The PDK used here is ASAP7 with modified .lib files: the timing, capacitance and power values were changed, while the .lef, .gds and wire RC files are unchanged. All results below are for the modified .lib, and differ from what the original PDK gives.

<file path="config.mk">
export PLATFORM = asap7
export DESIGN_NAME = fetch_ctrl
export DESIGN_NICKNAME = d
export VERILOG_FILES = /design/src/rtl/fetch_ctrl_pkg.sv /design/src/rtl/fetch_ctrl_adder.sv /design/src/rtl/fetch_ctrl.sv
export SDC_FILE = /design/constraint.sdc
export NUM_CORES = 1
export LEC_CHECK = 0
export BUFFER_PORTS_ARGS = -buffer_cell BUFx2_ASAP7_75t_R
export CAP_MARGIN = 20
export CORE_MARGIN = 1.5
export CORE_UTILIZATION = 50
export CORNER = WC
export DETAILED_ROUTE_END_ITERATION = 6
export PLACE_DENSITY = 0.75
export SYNTH_ARGS = -nofsm -noshare
export SYNTH_HDL_FRONTEND = slang
export SYNTH_SLANG_ARGS = --single-unit
export WC_NLDM_LIB_FILES = /design/modified/asap7sc7p5t_AO_RVT_SS_nldm_211120.lib /design/modified/asap7sc7p5t_INVBUF_RVT_SS_nldm_220122.lib /design/modified/asap7sc7p5t_OA_RVT_SS_nldm_211120.lib /design/modified/asap7sc7p5t_SIMPLE_RVT_SS_nldm_211120.lib /design/modified/asap7sc7p5t_SEQ_RVT_SS_nldm_220123.lib
</file>
<file path="constraint.sdc">
# times in ps, capacitances in fF
create_clock -name clk -period 860 [get_ports clk]
set_input_delay 86 -clock clk [delete_from_list [all_inputs] [get_ports clk]]
set_output_delay 86 -clock clk [all_outputs]
set_load 5 [all_outputs]
</file>
<file path="src/rtl/fetch_ctrl_pkg.sv">
// -----------------------------------------------------------------------------
// fetch_ctrl_pkg
// Shared definitions for the instruction-fetch controller:
//   - fetch_state_e : FSM state encoding (IDLE / REQ / WAIT / HOLD), 2 bits
//   - NOP_INSTR     : instruction shown in an empty output slot (addi x0,x0,0)
//   - DEFAULT_RESET_PC : default fetch address after reset
//   - word_align()  : clears the byte-offset bits of an address
// No ports (package).
// -----------------------------------------------------------------------------
package fetch_ctrl_pkg;

    typedef enum logic [1:0] {
        S_IDLE = 2'd0,
        S_REQ  = 2'd1,
        S_WAIT = 2'd2,
        S_HOLD = 2'd3
    } fetch_state_e;

    localparam logic [31:0] NOP_INSTR        = 32'h0000_0013;
    localparam logic [31:0] DEFAULT_RESET_PC = 32'h0000_0000;

    // Instruction addresses are always word aligned; the low two bits of a
    // redirect target are dropped rather than trapped.
    function automatic logic [31:0] word_align(input logic [31:0] addr);
        return {addr[31:2], 2'b00};
    endfunction

endpackage

</file>
<file path="src/rtl/fetch_ctrl_adder.sv">
// -----------------------------------------------------------------------------
// adder_32b_4
// Sequential-PC incrementer: sum = a + 4, modulo 2^WIDTH (wraps at the top of
// the address space).
// Ports:
//   a   : input  address
//   sum : output address + 4
// -----------------------------------------------------------------------------
module adder_32b_4 #(
    parameter int WIDTH = 32
) (
    input  logic [WIDTH-1:0] a,
    output logic [WIDTH-1:0] sum
);

    assign sum = a + WIDTH'(4);

endmodule

</file>
<file path="src/rtl/fetch_ctrl.sv">
// -----------------------------------------------------------------------------
// fetch_ctrl
// Instruction-fetch sequencer. Owns the fetch PC, issues one outstanding
// request at a time to a variable-latency instruction memory, and presents
// fetched instructions in a registered output slot feeding IF/ID. Handles
// decode stalls (slot holds, response parks in a hold buffer) and EX
// redirects (slot flushed, in-flight response squashed via a kill flag).
// Ports:
//   clk        : rising-edge clock
//   rst        : synchronous active-low reset
//   stall      : IF/ID must not advance this cycle
//   pc_sel_ex  : EX redirect this cycle (highest priority)
//   pc_ex      : redirect target (low two bits ignored)
//   imem_req   : request valid to imem
//   imem_addr  : request address (word aligned)
//   imem_ready : imem accepts the request this cycle
//   imem_valid : single-cycle response pulse
//   imem_instr : response instruction
//   if_valid   : output slot holds a valid instruction
//   if_pc      : PC of the slot instruction
//   if_instr   : slot instruction (NOP when empty)
//   busy       : request accepted, response outstanding
// -----------------------------------------------------------------------------
module fetch_ctrl
    import fetch_ctrl_pkg::*;
#(
    parameter int              XLEN     = 32,
    parameter logic [XLEN-1:0] RESET_PC = DEFAULT_RESET_PC
) (
    input  logic            clk,
    input  logic            rst,
    input  logic            stall,
    input  logic            pc_sel_ex,
    input  logic [XLEN-1:0] pc_ex,
    output logic            imem_req,
    output logic [XLEN-1:0] imem_addr,
    input  logic            imem_ready,
    input  logic            imem_valid,
    input  logic [XLEN-1:0] imem_instr,
    output logic            if_valid,
    output logic [XLEN-1:0] if_pc,
    output logic [XLEN-1:0] if_instr,
    output logic            busy
);

    fetch_state_e    state_q, state_d;
    logic            kill_q, kill_d;
    logic [XLEN-1:0] fetch_pc_q, fetch_pc_d, fetch_pc_plus4;
    logic [XLEN-1:0] hold_instr_q;

    logic            slot_valid_q, slot_valid_d;
    logic [XLEN-1:0] slot_pc_q, slot_pc_d;
    logic [XLEN-1:0] slot_instr_q, slot_instr_d;

    // FSM-to-datapath strobes.
    logic load_mem;    // response goes straight into the slot
    logic load_hold;   // parked response moves into the slot
    logic store_hold;  // response parks in the hold buffer

    logic slot_loadable;
    logic slot_consume;

    // The slot can take a new instruction when it is empty or IF/ID is
    // taking the current one at this edge.
    assign slot_loadable = !slot_valid_q || !stall;
    assign slot_consume  = slot_valid_q && !stall;

    adder_32b_4 #(.WIDTH(XLEN)) u_pc_inc (
        .a   (fetch_pc_q),
        .sum (fetch_pc_plus4)
    );

    // -------------------------------------------------------------------------
    // Process 1: state register
    // -------------------------------------------------------------------------
    // NOTE: sequential state uses non-blocking assignments so every register
    // samples the pre-edge values regardless of process ordering.
    always_ff @(posedge clk) begin
        if (!rst) begin
            state_q <= S_IDLE;
            kill_q  <= 1'b0;
        end else begin
            state_q <= state_d;
            kill_q  <= kill_d;
        end
    end

    // -------------------------------------------------------------------------
    // Process 2: next-state logic. A redirect overrides every transition; the
    // kill flag remembers that the outstanding response belongs to the old
    // path.
    // -------------------------------------------------------------------------
    // NOTE: every signal gets a default before the case so no path leaves it
    // unassigned, which would otherwise infer a latch.
    always_comb begin
        state_d    = state_q;
        kill_d     = kill_q;
        load_mem   = 1'b0;
        load_hold  = 1'b0;
        store_hold = 1'b0;

        unique case (state_q)
            S_IDLE: state_d = S_REQ;

            S_REQ: begin
                // An unaccepted request just retargets next cycle; an
                // accepted one during a redirect fetched the old address.
                if (imem_ready) begin
                    state_d = S_WAIT;
                    kill_d  = pc_sel_ex;
                end
            end

            S_WAIT: begin
                if (imem_valid) begin
                    state_d = S_REQ;
                    kill_d  = 1'b0;
                    if (!pc_sel_ex && !kill_q) begin
                        if (slot_loadable) begin
                            load_mem = 1'b1;
                        end else begin
                            store_hold = 1'b1;
                            state_d    = S_HOLD;
                        end
                    end
                end else if (pc_sel_ex) begin
                    kill_d = 1'b1;
                end
            end

            S_HOLD: begin
                if (pc_sel_ex) begin
                    state_d = S_REQ;
                end else if (slot_loadable) begin
                    load_hold = 1'b1;
                    state_d   = S_REQ;
                end
            end

            default: state_d = S_IDLE;
        endcase
    end

    // -------------------------------------------------------------------------
    // Process 3: FSM outputs
    // -------------------------------------------------------------------------
    always_comb begin
        imem_req  = (state_q == S_REQ);
        busy      = (state_q == S_WAIT);
        imem_addr = fetch_pc_q;
    end

    // -------------------------------------------------------------------------
    // Datapath: fetch PC and output slot
    // -------------------------------------------------------------------------
    always_comb begin
        fetch_pc_d   = fetch_pc_q;
        slot_valid_d = slot_valid_q;
        slot_pc_d    = slot_pc_q;
        slot_instr_d = slot_instr_q;

        if (pc_sel_ex) begin
            fetch_pc_d   = {pc_ex[XLEN-1:2], 2'b00};
            slot_valid_d = 1'b0;
            slot_instr_d = XLEN'(NOP_INSTR);
        end else if (load_mem || load_hold) begin
            fetch_pc_d   = fetch_pc_plus4;
            slot_valid_d = 1'b1;
            slot_pc_d    = fetch_pc_q;
            slot_instr_d = load_mem ? imem_instr : hold_instr_q;
        end else if (slot_consume) begin
            slot_valid_d = 1'b0;
            slot_instr_d = XLEN'(NOP_INSTR);
        end
    end

    always_ff @(posedge clk) begin
        if (!rst) begin
            fetch_pc_q   <= RESET_PC;
            slot_valid_q <= 1'b0;
            slot_pc_q    <= '0;
            slot_instr_q <= XLEN'(NOP_INSTR);
        end else begin
            fetch_pc_q   <= fetch_pc_d;
            slot_valid_q <= slot_valid_d;
            slot_pc_q    <= slot_pc_d;
            slot_instr_q <= slot_instr_d;
        end
    end

    // The hold buffer is occupied exactly when the FSM is in HOLD, and the
    // fetch PC does not move while it is occupied, so only the instruction
    // needs storing.
    // NOTE: this data register has no reset; its contents are never read
    // unless the FSM is in HOLD, which always writes it first.
    always_ff @(posedge clk) begin
        if (store_hold) begin
            hold_instr_q <= imem_instr;
        end
    end

    assign if_valid = slot_valid_q;
    assign if_pc    = slot_pc_q;
    assign if_instr = slot_instr_q;

endmodule

</file>
<file path="asap7_excerpts/config.mk">
# Excerpt of asap7/config.mk
# A value set with ?= is a default, which the design's own settings replace.
export DONT_USE_CELLS          = *x1p*_ASAP7* *xp*_ASAP7*
export DONT_USE_CELLS          += SDF* ICG*
export PLACE_DENSITY ?= 0.60
export MIN_ROUTING_LAYER       ?= M2
export MIN_CLK_ROUTING_LAYER   ?= M4
export MAX_ROUTING_LAYER       ?= M7
</file>
<file path="asap7_excerpts/tech.lef">
# Excerpt of asap7/lef/asap7_tech_1x_201209.lef
LAYER M1
  TYPE ROUTING ;
  DIRECTION VERTICAL ;
  PITCH 0.036 ;
  WIDTH 0.018 ;
END M1
LAYER M2
  TYPE ROUTING ;
  DIRECTION HORIZONTAL ;
  WIDTH 0.018 ;
  PITCH 0.045 0.036 ;
END M2
LAYER M3
  TYPE ROUTING ;
  DIRECTION VERTICAL ;
  PITCH 0.036 ;
  WIDTH 0.018 ;
END M3
LAYER M4
  TYPE ROUTING ;
  DIRECTION HORIZONTAL ;
  PITCH 0.048 ;
  WIDTH 0.024 ;
END M4
LAYER M5
  TYPE ROUTING ;
  DIRECTION VERTICAL ;
  PITCH 0.048 ;
  WIDTH 0.024 ;
END M5
LAYER M6
  TYPE ROUTING ;
  DIRECTION HORIZONTAL ;
  PITCH 0.064 ;
  WIDTH 0.032 ;
END M6
LAYER M7
  TYPE ROUTING ;
  DIRECTION VERTICAL ;
  PITCH 0.064 ;
  WIDTH 0.032 ;
  TYPE ROUTING ;
  DIRECTION VERTICAL ;
END M7
# Excerpt of asap7/lef/asap7sc7p5t_28_R_1x_220121a.lef
SITE asap7sc7p5t
  CLASS CORE ;
  SIZE 0.054 BY 0.270 ;
END asap7sc7p5t
</file>
<file path="asap7_excerpts/setRC.tcl">
# Excerpt of asap7/setRC.tcl
# Resistance in kohm and capacitance in fF, per um of wire. Final timing uses extracted values instead.
set_layer_rc -layer M2 -resistance 4.62311E-02 -capacitance 1.84542E-01
set_layer_rc -layer M3 -resistance 3.63251E-02 -capacitance 1.53955E-01
set_layer_rc -layer M4 -resistance 2.03083E-02 -capacitance 1.89434E-01
set_layer_rc -layer M5 -resistance 1.93005E-02 -capacitance 1.71593E-01
set_layer_rc -layer M6 -resistance 1.18619E-02 -capacitance 1.76146E-01
set_layer_rc -layer M7 -resistance 1.25311E-02 -capacitance 1.47030E-01
set_wire_rc -signal -resistance 3.23151E-02 -capacitance 1.73323E-01
set_wire_rc -clock -resistance 5.13971E-02 -capacitance 1.44549E-01
</file>
<file path="asap7_excerpts/modified/cells.lib">
/* modified .lib: these are not the original PDK's values */
/* An excerpt, not the whole library; the values are the modified ones that the flow read. It holds,
   for a selection of cell families, the type with the most instances after synthesis of the first
   run. Some cells of the worst setup path after layout of the first run are included. Some of that
   path's arcs have their delay table, with only the index points near the path's slews and loads.
   Further tables are examples, with their first few index points only. Units and nominal
   conditions, the same in each file, are given once. Everything else is left out. */
/* /design/modified/asap7sc7p5t_AO_RVT_SS_nldm_211120.lib (modified) */
library (asap7sc7p5t_AO_RVT_SS_nldm_211120) {
  delay_model : table_lookup;
  capacitive_load_unit (1,ff);
  leakage_power_unit : "1pW";
  time_unit : "1ps";
  voltage_unit : "1V";
  nom_voltage : 0.63;
  lu_table_template (delay_template_7x7_x1) {
    variable_1 : input_net_transition;
    variable_2 : total_output_net_capacitance;
  }
  cell (AO32x1_ASAP7_75t_R) {
    area : 0.11664;
    leakage_power () {
      value : 849.41;
    }
    pin (Y) {
      direction : output;
      function : "(A1 * A2 * A3) + (B1 * B2)";
      max_capacitance : 46.08;
      timing () {
        related_pin : "A1";
        timing_sense : positive_unate;
        timing_type : combinational;
        cell_rise (delay_template_7x7_x1) {
          index_1 ("5, 10");
          index_2 ("0.72, 1.44");
          values ( \
            "29.5061, 34.8687", \
            "30.7474, 36.1238" \
          );
        }
      }
    }
    pin (A1) {
      direction : input;
      capacitance : 0.438959;
      rise_capacitance : 0.43626;
      fall_capacitance : 0.438959;
    }
    pin (A2) {
      direction : input;
      capacitance : 0.359883;
      rise_capacitance : 0.359883;
      fall_capacitance : 0.357362;
    }
    pin (A3) {
      direction : input;
      capacitance : 0.405285;
      rise_capacitance : 0.405285;
      fall_capacitance : 0.401694;
    }
    pin (B1) {
      direction : input;
      capacitance : 0.390468;
      rise_capacitance : 0.390468;
      fall_capacitance : 0.390248;
    }
    pin (B2) {
      direction : input;
      capacitance : 0.350708;
      rise_capacitance : 0.350708;
      fall_capacitance : 0.34677;
    }
  }
}
/* /design/modified/asap7sc7p5t_INVBUF_RVT_SS_nldm_220122.lib (modified) */
library (asap7sc7p5t_INVBUF_RVT_SS_nldm_211120) {
  lu_table_template (delay_template_7x7_x1) {
    variable_1 : input_net_transition;
    variable_2 : total_output_net_capacitance;
  }
  power_lut_template (power_template_7x7_x1) {
    variable_1 : input_transition_time;
    variable_2 : total_output_net_capacitance;
  }
  cell (BUFx2_ASAP7_75t_R) {
    area : 0.0729;
    leakage_power () {
      value : 1225.84;
    }
    pin (Y) {
      direction : output;
      function : "A";
      max_capacitance : 92.16;
      timing () {
        related_pin : "A";
        timing_sense : positive_unate;
        timing_type : combinational;
        cell_rise (delay_template_7x7_x1) {
          index_1 ("5, 10, 20");
          index_2 ("1.44, 2.88, 5.76");
          values ( \
            "19.7698, 24.0609, 31.886", \
            "21.3064, 25.6167, 33.3613", \
            "24.2166, 28.488, 36.3203" \
          );
        }
      }
      internal_power () {
        related_pin : "A";
        rise_power (power_template_7x7_x1) {
          index_1 ("5, 10, 20");
          index_2 ("1.44, 2.88, 5.76");
          values ( \
            "0.220464, 0.230505, 0.238364", \
            "0.217416, 0.227121, 0.235063", \
            "0.21071, 0.218934, 0.227319" \
          );
        }
      }
    }
    pin (A) {
      direction : input;
      capacitance : 0.572345;
      rise_capacitance : 0.572345;
      fall_capacitance : 0.572204;
    }
  }
  cell (INVx1_ASAP7_75t_R) {
    area : 0.04374;
    leakage_power () {
      value : 480.867;
    }
    pin (Y) {
      direction : output;
      function : "!A";
      max_capacitance : 46.08;
      timing () {
        related_pin : "A";
        timing_sense : negative_unate;
        timing_type : combinational;
        cell_rise (delay_template_7x7_x1) {
          index_1 ("5, 10, 20");
          index_2 ("0.72, 1.44");
          values ( \
            "9.24051, 13.5997", \
            "10.8861, 15.2753", \
            "14.1453, 18.6268" \
          );
        }
      }
    }
    pin (A) {
      direction : input;
      capacitance : 0.700307;
      rise_capacitance : 0.700307;
      fall_capacitance : 0.699516;
    }
  }
}
/* /design/modified/asap7sc7p5t_OA_RVT_SS_nldm_211120.lib (modified) */
library (asap7sc7p5t_OA_RVT_SS_nldm_211120) {
  lu_table_template (delay_template_7x7_x1) {
    variable_1 : input_net_transition;
    variable_2 : total_output_net_capacitance;
  }
  cell (OA211x2_ASAP7_75t_R) {
    area : 0.11664;
    leakage_power () {
      value : 1616.2;
    }
    pin (Y) {
      direction : output;
      function : "(A1 * B * C) + (A2 * B * C)";
      max_capacitance : 92.16;
      timing () {
        related_pin : "A1";
        timing_sense : positive_unate;
        timing_type : combinational;
        cell_rise (delay_template_7x7_x1) {
          index_1 ("5, 10, 20");
          index_2 ("1.44, 2.88");
          values ( \
            "37.4556, 43.9148", \
            "38.8292, 45.2726", \
            "41.7609, 48.2231" \
          );
        }
      }
    }
    pin (A1) {
      direction : input;
      capacitance : 0.457043;
      rise_capacitance : 0.454555;
      fall_capacitance : 0.457043;
    }
    pin (A2) {
      direction : input;
      capacitance : 0.486217;
      rise_capacitance : 0.486217;
      fall_capacitance : 0.485763;
    }
    pin (B) {
      direction : input;
      capacitance : 0.368591;
      rise_capacitance : 0.368591;
      fall_capacitance : 0.363534;
    }
    pin (C) {
      direction : input;
      capacitance : 0.378908;
      rise_capacitance : 0.378908;
      fall_capacitance : 0.371952;
    }
  }
}
/* /design/modified/asap7sc7p5t_SIMPLE_RVT_SS_nldm_211120.lib (modified) */
library (asap7sc7p5t_SIMPLE_RVT_SS_nldm_211120) {
  lu_table_template (delay_template_7x7_x1) {
    variable_1 : input_net_transition;
    variable_2 : total_output_net_capacitance;
  }
  power_lut_template (power_template_7x7_x1) {
    variable_1 : input_transition_time;
    variable_2 : total_output_net_capacitance;
  }
  cell (AND2x2_ASAP7_75t_R) {
    area : 0.08748;
    leakage_power () {
      value : 1264.74;
    }
    pin (Y) {
      direction : output;
      function : "(A * B)";
      max_capacitance : 92.16;
      timing () {
        related_pin : "A";
        timing_sense : positive_unate;
        timing_type : combinational;
        cell_fall (delay_template_7x7_x1) {
          index_1 ("40, 80");
          index_2 ("1.44, 2.88");
          values ( \
            "51.1968, 56.9247", \
            "65.8726, 71.8846" \
          );
        }
      }
    }
    pin (A) {
      direction : input;
      capacitance : 0.57727;
      rise_capacitance : 0.57727;
      fall_capacitance : 0.563929;
    }
    pin (B) {
      direction : input;
      capacitance : 0.632601;
      rise_capacitance : 0.631956;
      fall_capacitance : 0.632601;
    }
  }
  cell (NAND2x1_ASAP7_75t_R) {
    area : 0.08748;
    leakage_power () {
      value : 642.537;
    }
    pin (Y) {
      direction : output;
      function : "(!A) + (!B)";
      max_capacitance : 46.08;
      timing () {
        related_pin : "A";
        timing_sense : negative_unate;
        timing_type : combinational;
        cell_rise (delay_template_7x7_x1) {
          index_1 ("5, 10");
          index_2 ("0.72, 1.44");
          values ( \
            "12.8318, 16.9005", \
            "14.2412, 18.345" \
          );
        }
      }
      internal_power () {
        related_pin : "B";
        rise_power (power_template_7x7_x1) {
          index_1 ("5, 10, 20");
          index_2 ("0.72, 1.44, 2.88");
          values ( \
            "0.161027, 0.166064, 0.169728", \
            "0.154414, 0.160721, 0.165089", \
            "0.149278, 0.15268, 0.159048" \
          );
        }
      }
    }
    pin (A) {
      direction : input;
      capacitance : 0.971144;
      rise_capacitance : 0.971144;
      fall_capacitance : 0.937041;
    }
    pin (B) {
      direction : input;
      capacitance : 0.970666;
      rise_capacitance : 0.97057;
      fall_capacitance : 0.970666;
    }
  }
  cell (NOR2x1_ASAP7_75t_R) {
    area : 0.08748;
    leakage_power () {
      value : 825.043;
    }
    pin (Y) {
      direction : output;
      function : "(!A * !B)";
      max_capacitance : 46.08;
      timing () {
        related_pin : "A";
        timing_sense : negative_unate;
        timing_type : combinational;
        cell_rise (delay_template_7x7_x1) {
          index_1 ("5, 10");
          index_2 ("0.72, 1.44, 2.88");
          values ( \
            "11.9924, 15.9915, 23.9024", \
            "13.396, 17.4248, 25.3682" \
          );
        }
      }
    }
    pin (A) {
      direction : input;
      capacitance : 1.19406;
      rise_capacitance : 1.15963;
      fall_capacitance : 1.19406;
    }
    pin (B) {
      direction : input;
      capacitance : 1.21368;
      rise_capacitance : 1.21368;
      fall_capacitance : 1.21149;
    }
  }
  cell (OR2x2_ASAP7_75t_R) {
    area : 0.08748;
    leakage_power () {
      value : 1931.11;
    }
    pin (Y) {
      direction : output;
      function : "(A) + (B)";
      max_capacitance : 92.16;
    }
    pin (A) {
      direction : input;
      capacitance : 0.491955;
      rise_capacitance : 0.483229;
      fall_capacitance : 0.491955;
    }
    pin (B) {
      direction : input;
      capacitance : 0.506294;
      rise_capacitance : 0.506294;
      fall_capacitance : 0.505248;
    }
  }
  cell (OR3x1_ASAP7_75t_R) {
    area : 0.08748;
    pin (Y) {
      direction : output;
      function : "(A) + (B) + (C)";
      max_capacitance : 46.08;
      timing () {
        related_pin : "A";
        timing_sense : positive_unate;
        timing_type : combinational;
        cell_fall (delay_template_7x7_x1) {
          index_1 ("5, 10, 20");
          index_2 ("0.72, 1.44, 2.88");
          values ( \
            "58.4034, 66.3878, 79.4894", \
            "59.4686, 67.4817, 80.5806", \
            "62.6787, 70.69, 83.7694" \
          );
        }
      }
      timing () {
        related_pin : "B";
        timing_sense : positive_unate;
        timing_type : combinational;
        cell_fall (delay_template_7x7_x1) {
          index_1 ("40, 80, 160");
          index_2 ("0.72, 1.44, 2.88");
          values ( \
            "72.4591, 80.4843, 93.5198", \
            "83.3322, 91.6799, 105.182", \
            "98.9857, 107.756, 121.718" \
          );
        }
      }
    }
    pin (A) {
      direction : input;
      capacitance : 0.571146;
      rise_capacitance : 0.571146;
      fall_capacitance : 0.570377;
    }
    pin (B) {
      direction : input;
      capacitance : 0.531339;
      rise_capacitance : 0.524481;
      fall_capacitance : 0.531339;
    }
    pin (C) {
      direction : input;
      capacitance : 0.531881;
      rise_capacitance : 0.52259;
      fall_capacitance : 0.531881;
    }
  }
  cell (OR5x2_ASAP7_75t_R) {
    area : 0.13122;
    pin (Y) {
      direction : output;
      function : "(A) + (B) + (C) + (D) + (E)";
      max_capacitance : 92.16;
      timing () {
        related_pin : "B";
        timing_sense : positive_unate;
        timing_type : combinational;
        cell_fall (delay_template_7x7_x1) {
          index_1 ("40, 80, 160");
          index_2 ("1.44, 2.88, 5.76");
          values ( \
            "124.385, 136.205, 154.455", \
            "136.292, 148.051, 166.298", \
            "156.177, 168.178, 186.979" \
          );
        }
      }
    }
    pin (A) {
      direction : input;
      capacitance : 0.501673;
      rise_capacitance : 0.501673;
      fall_capacitance : 0.494375;
    }
    pin (B) {
      direction : input;
      capacitance : 0.449356;
      rise_capacitance : 0.445642;
      fall_capacitance : 0.449356;
    }
    pin (C) {
      direction : input;
      capacitance : 0.447638;
      rise_capacitance : 0.441828;
      fall_capacitance : 0.447638;
    }
    pin (D) {
      direction : input;
      capacitance : 0.450076;
      rise_capacitance : 0.442265;
      fall_capacitance : 0.450076;
    }
    pin (E) {
      direction : input;
      capacitance : 0.489342;
      rise_capacitance : 0.479065;
      fall_capacitance : 0.489342;
    }
  }
  cell (TIELOx1_ASAP7_75t_R) {
    area : 0.04374;
    leakage_power () {
      value : 1.50156;
    }
    pin (L) {
      direction : output;
      function : "0";
    }
  }
  cell (XNOR2x2_ASAP7_75t_R) {
    area : 0.16038;
    leakage_power () {
      value : 3050.36;
    }
    pin (Y) {
      direction : output;
      function : "(A * B) + (!A * !B)";
      max_capacitance : 92.16;
      timing () {
        related_pin : "A";
        timing_sense : positive_unate;
        timing_type : combinational;
        when : "B";
        cell_rise (delay_template_7x7_x1) {
          index_1 ("5, 10");
          index_2 ("1.44, 2.88, 5.76");
          values ( \
            "44.794, 53.0607, 67.3442", \
            "46.653, 54.9227, 69.2075" \
          );
        }
      }
    }
    pin (A) {
      direction : input;
      capacitance : 0.893169;
      rise_capacitance : 0.892363;
      fall_capacitance : 0.893169;
    }
    pin (B) {
      direction : input;
      capacitance : 0.850203;
      rise_capacitance : 0.850203;
      fall_capacitance : 0.765912;
    }
  }
}
/* /design/modified/asap7sc7p5t_SEQ_RVT_SS_nldm_220123.lib (modified) */
library (asap7sc7p5t_SEQ_RVT_SS_nldm_220123) {
  lu_table_template (delay_template_7x7) {
    variable_1 : input_net_transition;
    variable_2 : total_output_net_capacitance;
  }
  power_lut_template (passive_power_template_7x1) {
    variable_1 : input_transition_time;
  }
  cell (DFFHQNx1_ASAP7_75t_R) {
    area : 0.2916;
    leakage_power () {
      value : 3242.69;
    }
    pin (QN) {
      direction : output;
      function : "IQN";
      max_capacitance : 46.08;
      timing () {
        related_pin : "CLK";
        timing_sense : non_unate;
        timing_type : rising_edge;
        cell_fall (delay_template_7x7) {
          index_1 ("10, 20");
          index_2 ("2.88, 5.76");
          values ( \
            "131.776, 159.01", \
            "136.937, 164.183" \
          );
        }
      }
    }
    pin (CLK) {
      direction : input;
      capacitance : 0.482369;
      rise_capacitance : 0.482292;
      fall_capacitance : 0.482369;
      internal_power () {
        when : "(!D * !QN)";
        fall_power (passive_power_template_7x1) {
          index_1 ("5, 10, 20");
          values ( \
            "0.740135, 0.736686, 0.729967" \
          );
        }
      }
    }
    pin (D) {
      direction : input;
      capacitance : 0.566704;
      rise_capacitance : 0.566704;
      fall_capacitance : 0.56015;
    }
    ff (IQN,IQNN) {
      clocked_on : "CLK";
      next_state : "!D";
    }
  }
}
</file>
# results with the modified .lib
# Use of the excerpt's cells after synthesis of the first run
synth_cell_usage:
  columns: ["cell_type", "n", "area_um2"]
  rows:
  - ["DFFHQNx1", 128, 37.325]
  - ["BUFx2", 121, 8.821]
  - ["INVx1", 105, 4.593]
  - ["NAND2x1", 70, 6.124]
  - ["NOR2x1", 53, 4.636]
  - ["AO32x1", 50, 5.832]
  - ["OR2x2", 37, 3.237]
  - ["OA211x2", 35, 4.082]
  - ["OR3x1", 16, 1.400]
  - ["AND2x2", 12, 1.050]
  - ["XNOR2x2", 2, 0.321]
  - ["OR5x2", 1, 0.131]
  - ["TIELOx1", 1, 0.044]
  - ["types not in the excerpt (20)", 143, 14.857]
  - ["total", 774, 92.452]

# Slew, load and delay along the final worst setup path of the first run
# Extracted parasitics: loads include the wires, and delays are computed at the effective capacitance, not at the whole load.
layout_launch:
  path_type: "register to register"
  launch_clk_at_ps: 101.3
layout_arcs:
  columns: ["cell_type", "arc", "edges", "input_wire_delay_ps", "input_slew_ps", "load_fF", "arc_delay_ps"]
  rows:
  - ["DFFHQNx1", "CLK to QN", "rise to fall", 0.0, 19.8, 4.85, 155.4]
  - ["OR5x2", "B to Y", "fall to fall", 0.3, 109.6, 4.67, 166.6]
  - ["OR4x2", "B to Y", "fall to fall", 0.7, 77.7, 10.44, 166.3]
  - ["OR3x1", "B to Y", "fall to fall", 2.4, 114.8, 2.41, 107.8]
  - ["AND2x2", "A to Y", "fall to fall", 0.1, 56.1, 0.65, 53.9]
  - ["OR3x1", "A to Y", "fall to fall", 0.0, 15.5, 0.60, 59.8]
layout_path_end:
  arrival_time_ps: 814.8
  required_time_ps: 946.2
  setup_slack_ps: 131.4

# results with the modified .lib
==> results of run 1 <==
-- registers in the layout, summed over array words and instances (netlist names) --
name and count:
state_q 2, hold_instr_q 32, imem_addr 30, if_valid 1, kill_q 1, if_instr 32
if_pc 30
-- per-stage QoR --
step,hold slack [ps],power (uW),setup slack [ps],instance area [um^2]
finish,3.63,488,131,106
global route,0.290,496,119,106
CTS,0.0181,489,134,106
detailed placement,110,303,144,98.8
global placement,109,302,147,98.8
floorplan,87.2,292,197,92.6
-- path summary, 6_finish.rpt --
path                             startpoint                          to
setup reg to reg  imem_addr[3]$_SDFFE_PN0P_  imem_addr[25]$_SDFFE_PN0P_
setup / recovery  imem_addr[3]$_SDFFE_PN0P_  imem_addr[25]$_SDFFE_PN0P_
hold reg to reg   if_instr[10]$_SDFFE_PP0P_   if_instr[10]$_SDFFE_PP0P_
hold / removal                imem_instr[9]   hold_instr_q[9]$_DFFE_PP_
-- final cells by class --
| class | instances | area, um^2 | area share, % |
|---|---|---|---|
| multi-input cells | 417 | 41.5 | 39.1 |
| inverters | 105 | 4.59 | 4.33 |
| clock inverters | 14 | 1.56 | 1.47 |
| tie cells | 4 | 0.175 | 0.165 |
| clock buffers | 18 | 3.63 | 3.42 |
| flip-flops and latches | 128 | 37.3 | 35.2 |
| repair buffers | 198 | 14.5 | 13.7 |
| well taps | 98 | 2.86 | 2.69 |
-- worst reg2reg max path, delay by kind of cell, from the launching register on --
kind	cells	stage delay (ps)
and+or+nand+nor	5	558
DFF	1	155
-- layout by cell type (no fill, tap or decap), drive strengths merged, types with 16 or more instances in the layout --
master	instances
BUF	216
DFFHQN	128
INV	118
NAND2	70
NOR2	53
AO32	50
AO21	49
OR2	38
OA211	35
OA21	35
OR4	19
OR3	16
-- routing by layer --
metal / up-vias / global-route usage, % / routed length [um]
M1: 2715 / - / -
M2: 3480 / 17.9 / 745
M3: 397 / 14.4 / 821
M4: 103 / 4.62 / 231
M5: 0 / 3.33 / 95
M6: 0 / 0 / 0
M7: - / 0 / 0
-- cell families (layout without fill, tap and decap cells) --
| logic type | Yosys count | in the layout | share of synthesized area [%] |
|---|---|---|---|
| AO/OA/AOI/OAI | 192 | 192 | 22.5 |
| XOR/XNOR | 3 | 3 | 0.536 |
| buffers and inverters | 228 | 335 | 14.8 |
| flip-flops | 128 | 128 | 40.4 |
| other | 1 | 4 | 0.0473 |
| AND/OR/NAND/NOR | 222 | 222 | 21.7 |
-- report_power, final --
| group | total [uW] | leakage [uW] | switching [uW] | internal [uW] |
|---|---|---|---|---|
| registers | 246 | 0.373 | 5.24 | 241 |
| logic | 52.3 | 0.614 | 24.1 | 27.6 |
| clock network | 189 | 0.0644 | 70.5 | 119 |
| total | 488 | 1.05 | 99.9 | 387 |
-- what timing repair did --
action | CTS | global route
setup buffers | 0 | 0
hold buffers | 23 | 6
endpoints found under the hold margin | 23 | 6
==> flow_summary.yaml, run 1 <==
synthesis:
  synth_area_leader_cell: "DFFHQNx1"
  synth_common_cells: "128 x DFFHQNx1, 121 x BUFx2, 105 x INVx1"
  yosysWarningCount: 1
  synth_ff_type: "DFFHQNx1"
  synth_cell_types: 33
  netlist_instances: 774
  avgSynthCellArea_um2: 0.119
  ys_top_cells_by_area: "DFFHQNx1 40%, BUFx2 9.5%, NAND2x1 6.6%"
  yosysMostFrequentCell: "DFFHQNx1"
  ys_seq_area_share_pct: 40.4
  syn_area_um2: 92.5
  synth_top_area_share_pct: 40.4
  async_reset_ff_share_pct: 0
  synth_seq_cells: 128
cells_and_area:
  syn_to_final_growth_pct: 14.8
  num-fill-cells: 958
  final_cells: 982
  final_util_pct: 59.2
  nNetsFinal: 941
  n_antenna_cell: 0
  drive_gt1_share_pct: 41.1
sta:
  tightest_slew_ps: 292
  fin_crit_ps: 729
  fmax_ghz: 1.37
  relSlewSlack_pct: 8.88
  finalSetupViolCount: 0
  rsz0062_at_grt: "no"
  tns_ps: 0
  min_period_over_period_pct: 84.7
  skew_ps: 7.62
  hold_violations: 0
  slew_violations: 0
critical_path:
  ff2ff_setup_slack_ps: 131
  end_kind: "flip-flop"
  cpMostUsedCell: "OR3x1"
  r2r_cells: 5
  arrival_ps: 815
  path_class: "flip-flop to flip-flop"
  required_ps: 946
  path_cells: "OR5x2 -> OR4x2 -> OR3x1 -> AND2x2 -> OR3x1"
  cp.depth: 5
  critPathBufInv: 0
  critPathMaxStageDelay_ps: 167
  cp_top_family: "simple AND/OR/NAND/NOR gates"
  crit_fanout: 13
  slowest_stage: "OR5x2"
  cp-start-kind: "flip-flop"
drt:
  dr.pass1.iters: 4
  ant_nets: 0
  dr_total_vias: 6695
  wire_per_inst_um: 1.93
  initialDrtViolationCount: 231
  drc: 0
  via_per_inst: 6.82
  finalWirelength_mm: 1.89
min_path:
  min_path_type: "input pin to flip-flop"
  hold_depth: 2
power_and_ir_drop:
  pwr_density_cell_mw_per_mm2: 4600
  irDropWorstVdd_v: 0.00145
  p_leak_uw: 1.05
clock_tree:
  cts_tree: "done"
  cts.path.max_buffers: 2
  htree_levels: 4
  cts_made_buffers: 17
  cts_root_buffer: "BUFx4"
  insertion_delay_ps: 102
  clkTransAtPathRegs_ps: 20
  post_cts_resized: 0
  numClockSinks: 128
floorplan:
  core_um2: 179
  die_w_um: 16.6
  start_util_pct: 51.6
  dieArea_um2: 275
  row_count: 49
  io-pin-count: 169
  die_h_um: 16.6
global_routing:
  grt-ovfl-total: 0
  grt_pass1_vias: 6069
  grt_pass1_wl_mm: 2.99
  grt_max_degree: 69
  gr-usage-all-layers_pct: 8.16
place:
  place.port_buffers: 162
  place_congestion: 0.557
  hpwlAfterDp_mm: 1.33
  post-place-cells: 921
flow_run:
  max_cap_violations: 0
outcome:
  status: "complete, no violations"
Note: power is estimated with default switching activity, not from simulation.
==> run 2, diff against run 1 <==
--- a/config.mk
+++ b/config.mk
@@ -5,13 +5,14 @@
 export SDC_FILE = /design/constraint.sdc
 export NUM_CORES = 1
 export LEC_CHECK = 0
+export ABC_AREA = 1
 export BUFFER_PORTS_ARGS = -buffer_cell BUFx2_ASAP7_75t_R
 export CAP_MARGIN = 20
 export CORE_MARGIN = 1.5
 export CORE_UTILIZATION = 50
 export CORNER = WC
 export DETAILED_ROUTE_END_ITERATION = 6
-export PLACE_DENSITY = 0.75
+export PLACE_DENSITY = 0.77
 export SYNTH_ARGS = -nofsm -noshare
 export SYNTH_HDL_FRONTEND = slang
 export SYNTH_SLANG_ARGS = --single-unit
==> constraint.sdc (replaced) <==
# times in ps, capacitances in fF
create_clock -name clk -period 640 [get_ports clk]
set_input_delay 64 -clock clk [delete_from_list [all_inputs] [get_ports clk]]
set_output_delay 64 -clock clk [all_outputs]
set_load 5 [all_outputs]
# results with the modified .lib
==> flow_summary.yaml, run 2 <==
cells_and_area:
  nNetsFinal: 1137
  final_cell_mix: "233 x BUFx2, 144 x INVx1, 131 x NAND2x1"
  drive_gt1_share_pct: 29.0
  layout_commonest_cell: "BUFx2"
  syn_to_final_growth_pct: 21.7
  stdcell_area_um2: 125
  n_antenna_cell: 0
global_routing:
  gr-usage-all-layers_pct: 9.08
  grtUsagem2_pct: 20.3
  grt_pass1_wl_mm: 3.56
  grt-ovfl-total: 0
  busiest_layer: "M2"
  grt_max_degree: 52
  use_m3_pct: 17.3
  grt_pass1_vias: 7257
  m4_usage_pct: 4.24
synthesis:
  async_reset_ff_share_pct: 0
  synth_area_leader_cell: "DFFHQNx1"
  syn_area_um2: 103
  yosysMostFrequentCell: "INVx1"
  synth_cell_types: 28
  ys_seq_area_share_pct: 36.3
  netlist_instances: 858
  yosysWarningCount: 1
  synth_seq_cells: 128
  synth_common_cells: "146 x INVx1, 131 x NAND2x1, 128 x DFFHQNx1"
  synth_top_area_share_pct: 36.3
  avgSynthCellArea_um2: 0.120
  synth_ff_type: "DFFHQNx1"
  ys_top_cells_by_area: "DFFHQNx1 36%, AOI21x1 12%, NAND2x1 11%"
clock_tree:
  insertion_delay_ps: 103
  numClockSinks: 128
  post_cts_resized: 0
  cts_setup_buffers: 0
  cts.path.max_buffers: 2
  cts_root_buffer: "BUFx4"
  htree_levels: 4
  clkTransAtPathRegs_ps: 18
  cts_tree: "done"
  postCtsHoldBufs: 61
  cts_made_buffers: 17
drt:
  via_per_inst: 6.51
  wire_per_inst_um: 1.88
  finalWirelength_mm: 2.23
  initialDrtViolationCount: 114
  dr.pass1.iters: 3
  ant_nets: 0
  drc: 0
  dr_total_vias: 7711
sta:
  finalSetupViolCount: 0
  min_period_over_period_pct: 85.5
  holdWs_ps: 2.90
  fmax_ghz: 1.83
  rsz0062_at_grt: "no"
  slew_violations: 0
  skew_ps: 8.16
  fin_crit_ps: 547
  relSlewSlack_pct: 17.9
  tightest_slew_ps: 263
  hold_violations: 0
  tns_ps: 0
floorplan:
  core_um2: 201
  die_h_um: 17.3
  io-pin-count: 169
  dieArea_um2: 301
  die_w_um: 17.3
  start_util_pct: 51.2
  row_count: 52
critical_path:
  r2r_cells: 7
  critPathMaxStageDelay_ps: 159
  slowest_stage: "DFFHQNx1"
  required_ps: 703
  cpMostUsedCell: "NAND2x1"
  regToRegStartpoint: "imem_addr[2]$_SDFFE_PN0P_"
  ff2ff_setup_slack_ps: 93
  path_class: "flip-flop to flip-flop"
  arrival_ps: 610
  end_kind: "flip-flop"
  cp-startpoint: "imem_addr[2]$_SDFFE_PN0P_"
  crit_fanout: 8
  timing.rr.end: "imem_addr[17]$_SDFFE_PN0P_"
  cp-start-kind: "flip-flop"
  path_cells: "NOR2x1 -> NAND2x1 -> NOR2x1 -> NAND2x1 -> NAND2x1 -> AO21x1 -> AOI21x1"
min_path:
  hold_depth: 4
  min_path_type: "input pin to flip-flop"
  hp-start: "pc_ex[7]"
  holdPathEnd: "imem_addr[7]$_SDFFE_PN0P_"
place:
  place.port_buffers: 162
  placed_area_um2: 114
  place_congestion: 0.558
  hpwlAfterDp_mm: 1.60
power_and_ir_drop:
  p_leak_uw: 1.12
  pwr_density_cell_mw_per_mm2: 5750
  irDropWorstVdd_v: 0.00277
outcome:
  status: "complete, no violations"
flow_run:
  max_cap_violations: 0
-- run 2: critical path, delay by kind of cell, from the launching register on --
family / cells / cell delay [ps]
AO/OA/AOI/OAI: 2 / 53
AND/OR/NAND/NOR: 5 / 293
flip-flops: 1 / 159
-- run 2: worst max path at each step --
stage | slack, ps | depth (start not counted) | to
finish | 93 | 7 | imem_addr[17]$_SDFFE_PN0P_
global route | 73 | 7 | imem_addr[17]$_SDFFE_PN0P_
CTS | 95 | 7 | imem_addr[17]$_SDFFE_PN0P_
detailed placement | 101 | 7 | imem_addr[17]$_SDFFE_PN0P_
global placement | 107 | 7 | imem_addr[17]$_SDFFE_PN0P_
floorplan | 145 | 7 | imem_addr[17]$_SDFFE_PN0P_
-- run 2: where the power goes --
group          switching (uW)  internal, uW
registers                7.76           324
logic                    47.7          41.9
clock network            86.9           210
total                     142           576
-- run 2: final cells by class --
cell class / instances / area, um^2
clock buffer: 25 / 5.19
clock inverter: 7 / 0.525
sequential: 128 / 37.3
fill: 1084 / 75.8
tap: 104 / 3.03
inverter: 152 / 6.85
tie: 4 / 0.175
timing repair buffer: 237 / 17.4
multi-input combinational: 527 / 54.6
-- run 2: stage by stage --
| stage | setup WS [ps] | power [uW] | util (%) | cells |
|---|---|---|---|---|
| floorplan | 145 | 401 | - | 861 |
| detailed placement | 101 | 423 | 57.0 | 1085 |
| CTS | 95.1 | 721 | 62.0 | 1178 |
| global placement | 107 | 423 | 57.0 | 1085 |
| global route | 72.8 | 733 | 62.3 | 1184 |
| finish | 92.9 | 720 | 62.3 | 1184 |
-- run 2: cell families (layout without fill, tap and decap cells) --
group | Yosys count | after routing | synth area share (%)
compound gates | 280 | 280 | 30.0
xor+xnor | 5 | 5 | 0.780
buf+inv | 202 | 421 | 10.5
flops | 128 | 128 | 36.3
other cells | 1 | 4 | 0.0425
simple gates | 242 | 242 | 22.3
-- run 2: metal layers --
metal / share of wire (%) / routed length [um]
M6: 0 / 0
M5: 3.5 / 77
M2: 39 / 873
M7: 0 / 0
M3: 46 / 1030
M4: 11 / 245
==> run 3, diff against run 2 <==
--- a/config.mk
+++ b/config.mk
@@ -8,10 +8,10 @@
 export ABC_AREA = 1
 export BUFFER_PORTS_ARGS = -buffer_cell BUFx2_ASAP7_75t_R
 export CAP_MARGIN = 20
-export CORE_MARGIN = 1.5
 export CORE_UTILIZATION = 50
 export CORNER = WC
 export DETAILED_ROUTE_END_ITERATION = 6
+export GPL_TIMING_DRIVEN = 0
 export PLACE_DENSITY = 0.77
 export SYNTH_ARGS = -nofsm -noshare
 export SYNTH_HDL_FRONTEND = slang
# results with the modified .lib
==> flow_summary.yaml, run 3 (synthesized netlist as in run 2, its figures left out) <==
global_routing:
  grt_max_degree: 17
  gr-usage-all-layers_pct: 10.6
  grt_pass1_vias: 7631
  grt-ovfl-total: 0
  grt_pass1_wl_mm: 3.61
critical_path:
  end_kind: "flip-flop"
  critPathBufInv: 0
  path_class: "flip-flop to flip-flop"
  cp-start-kind: "flip-flop"
  cp.depth: 7
  cp-endpoint: "imem_addr[17]$_SDFFE_PN0P_"
  ff2ff_setup_slack_ps: 98
  slowest_stage: "DFFHQNx1"
  r2r_cells: 7
  cp-startpoint: "imem_addr[2]$_SDFFE_PN0P_"
  crit_fanout: 8
  timing.rr.end: "imem_addr[17]$_SDFFE_PN0P_"
  cp_top_family: "simple AND/OR/NAND/NOR gates"
  arrival_ps: 612
  path_cells: "NOR2x1 -> NAND2x1 -> NOR2x1 -> NAND2x1 -> NAND2x1 -> AO21x1 -> AOI21x1"
  regToRegStartpoint: "imem_addr[2]$_SDFFE_PN0P_"
  critPathMaxStageDelay_ps: 159
  cpMostUsedCell: "NAND2x1"
  required_ps: 709
power_and_ir_drop:
  fin_total_pwr_uw: 690
  p_leak_uw: 1.15
  pwr_density_cell_mw_per_mm2: 5410
  irDropWorstVdd_v: 0.00237
outcome:
  status: "complete, no violations"
drt:
  drt-m2-wl_um: 856
  via_per_inst: 6.44
  wire_per_inst_um: 1.86
  wl_m3_mm: 1.04
  initialDrtViolationCount: 86
  drc: 0
  dr_total_vias: 7882
  finalWirelength_mm: 2.27
  dr.pass1.iters: 3
  route.m4.wl_um: 295
  ant_nets: 0
sta:
  hold_violations: 0
  tns_ps: 0
  tightest_slew_ps: 142
  rsz0062_at_grt: "no"
  finalSetupViolCount: 0
  fin_crit_ps: 542
  slew_violations: 0
  min_period_over_period_pct: 84.7
  relSlewSlack_pct: 55.7
  skew_ps: 10.2
  fmax_ghz: 1.84
place:
  hpwlAfterDp_mm: 1.75
  place.port_buffers: 160
  place_congestion: 0.604
cells_and_area:
  drive_gt1_share_pct: 31.3
  syn_to_final_growth_pct: 24.1
  n_antenna_cell: 0
  final_cell_mix: "275 x BUFx2, 146 x INVx1, 131 x NAND2x1"
  layout_commonest_cell: "BUFx2"
  nNetsFinal: 1178
floorplan:
  core_um2: 201
  dieArea_um2: 267
  start_util_pct: 51.2
  row_count: 52
  die_w_um: 16.3
  io-pin-count: 169
  die_h_um: 16.3
clock_tree:
  htree_levels: 4
  cts.path.max_buffers: 2
  post_cts_resized: 0
  insertion_delay_ps: 104
  postCtsHoldBufs: 61
  clkTransAtPathRegs_ps: 17
  cts_root_buffer: "BUFx4"
  cts_made_buffers: 17
  cts_tree: "done"
  numClockSinks: 128
  cts_setup_buffers: 0
flow_run:
  max_cap_violations: 0
min_path:
  min_path_type: "input pin to flip-flop"
==> run 3: cell types whose count changed in the layout (fill, tap and decap cells not counted), sizes merged <==
cell,before,now
INV,159,160
BUF,262,301
==> run 3: worst reg2reg max path: cells and delay by family (launching register included) <==
kind            cells  stage delay [ps]
flops               1              159
compound gates      2               50
simple gates        5              304
==> run 3: worst min-delay path by stage <==
stage / startpoint / to / slack, ps / cells after the start
after floorplan: pc_ex[20] / imem_addr[20]$_SDFFE_PN0P_ / 66 / 2
after global placement: pc_ex[25] / imem_addr[25]$_SDFFE_PN0P_ / 90 / 3
after detailed placement: pc_ex[10] / imem_addr[10]$_SDFFE_PN0P_ / 90 / 3
after CTS: pc_ex[10] / imem_addr[10]$_SDFFE_PN0P_ / 0.5 / 4
after global routing: pc_ex[13] / imem_addr[13]$_SDFFE_PN0P_ / 0.1 / 4
final: pc_ex[8] / imem_addr[8]$_SDFFE_PN0P_ / 5 / 5
==> run 3: layout make-up <==
class	instances	area, um^2
plain buffers	50	4.01
clock inverters	8	0.525
multi-input cells	527	54.6
clock buffers	23	4.48
inverters	152	6.81
tie cells	4	0.175
well taps	104	3.03
flip-flops and latches	128	37.3
fillers	1103	73.3
repair buffers	228	16.6
==> run 3: per-stage QoR <==
step                worst slack [ps]  instance area (um^2)  utilization, %  std cells  hold WS [ps]
CTS                             98.5                   127            63.3       1217         0.461
finish                          97.6                   128            63.5       1224          4.54
global route                    76.3                   128            63.5       1224         0.120
global placement                99.0                   118            58.5       1125          90.2
floorplan                        145                   103               -        861          66.5
detailed placement              97.3                   118            58.5       1125          90.5
==> run 3: where the power goes <==
group	internal (uW)	switching [uW]	total (uW)	leakage [uW]
clock	182	81.7	264	0.0644
combinational	44.8	49.4	95.0	0.730
sequential	324	7.27	332	0.355
==> run 3: per-layer routing <==
layer | vias up | global-route usage [%] | part of all wire [%]
M1 | 3207 | - | -
M2 | 4137 | 23.8 | 38
M3 | 451 | 20.1 | 46
M4 | 87 | 5.01 | 13
M5 | 0 | 2.85 | 3.6
M6 | 0 | 0 | 0
M7 | - | 0 | 0
